### src/rtl/mux2_rr_if.sv
// Stream bundle for mux2_rr: two producer channels in, one tagged channel out.
// The slave side is the multiplexer; the master side is its producers/consumer.
interface mux2_rr_if #(
    parameter int W = 8
);
    logic [W-1:0] d0;
    logic         v0;
    logic         r0;
    logic [W-1:0] d1;
    logic         v1;
    logic         r1;
    logic [W-1:0] z0;
    logic         zv;
    logic         zr;
    logic         s0;

    modport master (
        output d0, v0, d1, v1, zr,
        input  r0, r1, z0, zv, s0
    );

    modport slave (
        input  d0, v0, d1, v1, zr,
        output r0, r1, z0, zv, s0
    );
endinterface

### src/rtl/mux2_rr.sv
// 2:1 round-robin stream merge into one registered output word with source tag.
// Optional per-channel grant counters c0/c1 via MUX2_RR_GRANT_CNT_EN.
module mux2_rr #(
    parameter int W = 8
) (
    input  logic       clk,
    input  logic       rst,
    mux2_rr_if.slave   bus
`ifdef MUX2_RR_GRANT_CNT_EN
    ,
    output logic [7:0] c0,
    output logic [7:0] c1
`endif
);
    typedef enum logic {EMPTY = 1'b0, FULL = 1'b1} state_t;

    state_t       state_q, state_d;
    logic [W-1:0] z_q, z_d;
    logic         s_q, s_d;
    logic         last_q, last_d;
    logic         ld;
    logic         g0;
    logic         g1;

    assign ld = (state_q == EMPTY) | bus.zr;
    // On a tie the channel not granted last time wins.
    assign g0 = bus.v0 & (~bus.v1 | last_q);
    assign g1 = bus.v1 & (~bus.v0 | ~last_q);

    assign bus.r0 = ld & g0;
    assign bus.r1 = ld & g1;
    assign bus.z0 = z_q;
    assign bus.zv = (state_q == FULL);
    assign bus.s0 = s_q;

    always_comb begin
        state_d = state_q;
        z_d     = z_q;
        s_d     = s_q;
        last_d  = last_q;
        if (bus.r0 | bus.r1) begin
            state_d = FULL;
            z_d     = bus.r1 ? bus.d1 : bus.d0;
            s_d     = bus.r1;
            last_d  = bus.r1;
        end else if (bus.zr) begin
            state_d = EMPTY;
        end
    end

    always_ff @(posedge clk) begin
        if (rst) begin
            state_q <= EMPTY;
            z_q     <= '0;
            s_q     <= 1'b0;
            last_q  <= 1'b1;
        end else begin
            state_q <= state_d;
            z_q     <= z_d;
            s_q     <= s_d;
            last_q  <= last_d;
        end
    end

`ifdef MUX2_RR_GRANT_CNT_EN
    logic [7:0] c0_q, c0_d;
    logic [7:0] c1_q, c1_d;

    always_comb begin
        c0_d = c0_q + {7'd0, bus.r0};
        c1_d = c1_q + {7'd0, bus.r1};
    end

    always_ff @(posedge clk) begin
        if (rst) begin
            c0_q <= 8'd0;
            c1_q <= 8'd0;
        end else begin
            c0_q <= c0_d;
            c1_q <= c1_d;
        end
    end

    assign c0 = c0_q;
    assign c1 = c1_q;
`endif
endmodule

### src/flat_wrapper.sv
// flat-port wrapper written by rule: the top's interface ports become plain ports
module mux2_rr_flat 
#(
    parameter int W = 8
)
  (clk, rst, bus_d0, bus_v0, bus_d1, bus_v1, bus_zr, bus_r0, bus_r1, bus_z0, bus_zv, bus_s0);
  mux2_rr_if #(.W(W)) bus_i ();
  input  logic clk;
  input  logic rst;
  input wire logic [$bits(bus_i.d0)-1:0] bus_d0;
  input wire logic [$bits(bus_i.v0)-1:0] bus_v0;
  input wire logic [$bits(bus_i.d1)-1:0] bus_d1;
  input wire logic [$bits(bus_i.v1)-1:0] bus_v1;
  input wire logic [$bits(bus_i.zr)-1:0] bus_zr;
  output wire logic [$bits(bus_i.r0)-1:0] bus_r0;
  output wire logic [$bits(bus_i.r1)-1:0] bus_r1;
  output wire logic [$bits(bus_i.z0)-1:0] bus_z0;
  output wire logic [$bits(bus_i.zv)-1:0] bus_zv;
  output wire logic [$bits(bus_i.s0)-1:0] bus_s0;
  assign bus_i.d0 = bus_d0;
  assign bus_i.v0 = bus_v0;
  assign bus_i.d1 = bus_d1;
  assign bus_i.v1 = bus_v1;
  assign bus_i.zr = bus_zr;
  assign bus_r0 = bus_i.r0;
  assign bus_r1 = bus_i.r1;
  assign bus_z0 = bus_i.z0;
  assign bus_zv = bus_i.zv;
  assign bus_s0 = bus_i.s0;
  mux2_rr #(.W(W)) u_core (.clk(clk), .rst(rst), .bus(bus_i));
endmodule
### config.mk
export PLATFORM = ihp-sg13g2
export DESIGN_NAME = mux2_rr_flat
export DESIGN_NICKNAME = d
export VERILOG_FILES = /design/src/rtl/mux2_rr_if.sv /design/src/rtl/mux2_rr.sv /design/src/flat_wrapper.sv
export SDC_FILE = /design/constraint.sdc
export NUM_CORES = 1
export LEC_CHECK = 0
export BUFFER_PORTS_ARGS = -buffer_cell sg13g2_buf_2
export CAP_MARGIN = 20
export CORE_AREA = 25 25 88 91
export CTS_CLUSTER_SIZE = 4
export DETAILED_ROUTE_END_ITERATION = 12
export DIE_AREA = 0 0 113 116
export REMOVE_ABC_BUFFERS = 1
export SLEW_MARGIN = 5
export SYNTH_ARGS = -nofsm -noshare
export SYNTH_HDL_FRONTEND = slang
export SYNTH_SLANG_ARGS = --single-unit
### constraint.sdc
create_clock -name clk -period 2.1 [get_ports clk]
set_input_delay 0.42 -clock clk [delete_from_list [all_inputs] [get_ports clk]]
set_output_delay 0.42 -clock clk [all_outputs]
set_load 0.01 [all_outputs]
==> results.md <==
* Status: complete, no violations
* Root Driver: buf_2
* Hold buffers post-CTS at 0
* Fin. Hold Viols at 0
* Syn Area/Cell at about 17 um^2
* Drt first pass iters at 4
* Crit-path max cell delay at 220 ps
* Max-slew violation count at 0
* Initial Utilization at 0.2701
* Worst-Skew Late Latency at 170 ps
* Nets@finish at 131
* Final std cells w/o fill at approximately 110
* Area of the mapped netlist at 1083 um^2
* Power density cells at 319.5 nW/um^2
* CP required at 1680 ps
* Synth-to-Final Area Change at 33.50%
* Main flop type after synthesis: dfrbpq_1
* Total track usage at 0.02975
* Routed via count at 547
* Crit share post-route at 0.6557
* Setup TNS at 0 ps
* # port buffers at 32
* Tapcells at 0
* Crit path kind: primary input to output port
* Overflow after GRT at 0
* Share of layout cells above drive strength 1 at 0.4128
* Slew HR at 0.9084
* Number of I/O pins at 33
* Area of the die at 13110 um^2
* Sink Count at 11
* Leak at approximately 160 nW
* Critical Path End Type: output port
* CP arrival at 960 ps
* Post-synthesis cell count at 62
* Starting DRC count in detailed routing at 35
* Post-synthesis sequential area ratio at 0.4975
* H-tree depth at 1
* Least-Margin Pin Slew at 229.7 ps
* Vias in the first global route at just under 600
* Final worst slack at 723.0 ps
* MaxCap Viol Count at 0
* Detailed placement HPWL at 2.328 mm
* Filler Cell Count at 282
* Core area at 4010 um^2
* CTS tree: built
* Cell taking the most area after synthesis: dfrbpq_1
* Die H at 116 um
* Synth area leaders: dfrbpq_1, a21oi_2, a221oi_1
* Clock Skews at 7.436 ps
* Max-fanout violation count at 0
* Fmax at 726.2 MHz
* Hold crit path type: flop to flop
* Wire per inst at 25.00 um
* CTS max path bufs at 2
* Initial antenna violation count at 0
* Post-CTS Repair Setup Buffers at 0
* Worst vdd rail ir drop at 1.385 mV
* Top delay family on crit path: simple AND/OR/NAND/NOR gates
* HP Start: u_core.bus.z0[7]$_SDFFE_PP0P_
* Synth unique cells at 16
* RSZ-0062 raised after global routing: false
* Pin count of the biggest net entering global routing at 9
* CP startpoint: bus_zr
* Via density at 5.018
* Crit path max fanout at 6
* Post-Route WL at 2.725 mm
* Yosys reg bits at 11
* Hold slack at 310.9 ps
* Critical path, cell by cell: buf_2, nand2b_2, nand3_1, inv_8, buf_2
* Most Frequent Cell on Critical Path: buf_2
* Pre-CTS setup slack at 674.9 ps
* CP startpoint kind: primary input
* Ys Warns at 1
* Clock-pin slew on the worst setup and hold paths at 70 ps
* Die Wd at approximately 110 um
* Setup violators final at 0
* Cts bufs inserted at 3
* Synth top area share at 0.4975
* Routed Antenna Nets at 0
* GP Congestion at between 0.5 and 0.6
* Min cycle time layout at 1377 ps
* DRC viols at 0
* Site Rows at 17
* Top post-synthesis cells by count: dfrbpq_1, nand2_1, inv_1, a21oi_2, a221oi_1
* Number of diodes at 0
* Post-layout util at 0.3606
* Global-route wire length before repair at 4.017 mm
* Placed insts at 105
* Critical R2R Launch: u_core.bus.zv$_SDFFE_PP0P_
* Post_cts resized at 0
* Crit path max-delay cell type: nand3_1
* Sum of buffers and inverters on the critical path at 3
==> worst min-delay path, stage by stage (launching register included) <==
cell      delay [ps]
dfrbpq_1         190
inv_1             30
a221oi_1          60
==> layout make-up <==
type,count,area (um^2),area share
flip-flops and latches,11,538.9,0.3726
multi-input cells,36,401.0,0.2773
repair buffers,37,326.6,0.2258
tie cells,11,79.83,0.05521
inverters,10,67.13,0.04642
clock buffers,3,27.22,0.01882
clock inverters,1,5.443,0.003764
==> stage by stage <==
step | instance area (um^2) | total power, W
finish | 1446 | 0.0004620
global route | 1446 | 0.0004867
floorplan | 1087 | 0.0003520
global placement | 1413 | 0.0003912
CTS | 1446 | 0.0004679
detailed placement | 1413 | 0.0003930
==> cells in the final DEF (no fill, tap or decap), drive strengths merged <==
cell type,count
a221oi,8
inv,11
nand2,11
nand3b,1
nor2,1
dfrbpq,11
nand2b,1
o21ai,1
tiehi,11
buf,40
a21oi,11
nand3,2
==> sequential cells by signal (all words and copies together) (netlist names) <==
| signal | count |
|---|---|
| u_core.bus.s0 | 1 |
| u_core.bus.z0 | 8 |
| u_core.bus.zv | 1 |
| u_core.last_q | 1 |
==> final timing paths <==
| check | to | slack (ps) | cells past startpoint |
|---|---|---|---|
| worst min-delay path | u_core.bus.z0[7]$_SDFFE_PP0P_ | 310 | 2 |
| worst min register to register | u_core.bus.z0[7]$_SDFFE_PP0P_ | 310 | 2 |
| worst max register to register | u_core.bus.z0[3]$_SDFFE_PP0P_ | 1010 | 6 |
| worst max-delay path | bus_r1 | 720 | 5 |
==> report_power, final <==
group / total (W) / internal [W] / switching [W]
clock network: 0.0000755 / 0.0000300 / 0.0000453
logic: 0.0000789 / 0.0000355 / 0.0000434
registers: 0.000308 / 0.000302 / 0.00000574
==> logic make-up (layout without fill, tap and decap cells) <==
logic type | Yosys count | after routing | synth area share
AO/OA/AOI/OAI | 20 | 20 | 0.2479
buffers and inverters | 14 | 51 | 0.1256
flip-flops | 11 | 11 | 0.4975
other | 1 | 11 | 0.006700
AND/OR/NAND/NOR | 16 | 16 | 0.1223
==> per-layer routing <==
layer	global-route usage	wire length [um]	vias up
Metal1	-	-	304
Metal2	0.07068	1364	235
Metal3	0.05011	1306	8
Metal4	0	55	0
Metal5	0	0	-
(Power assumes the default switching activity.)
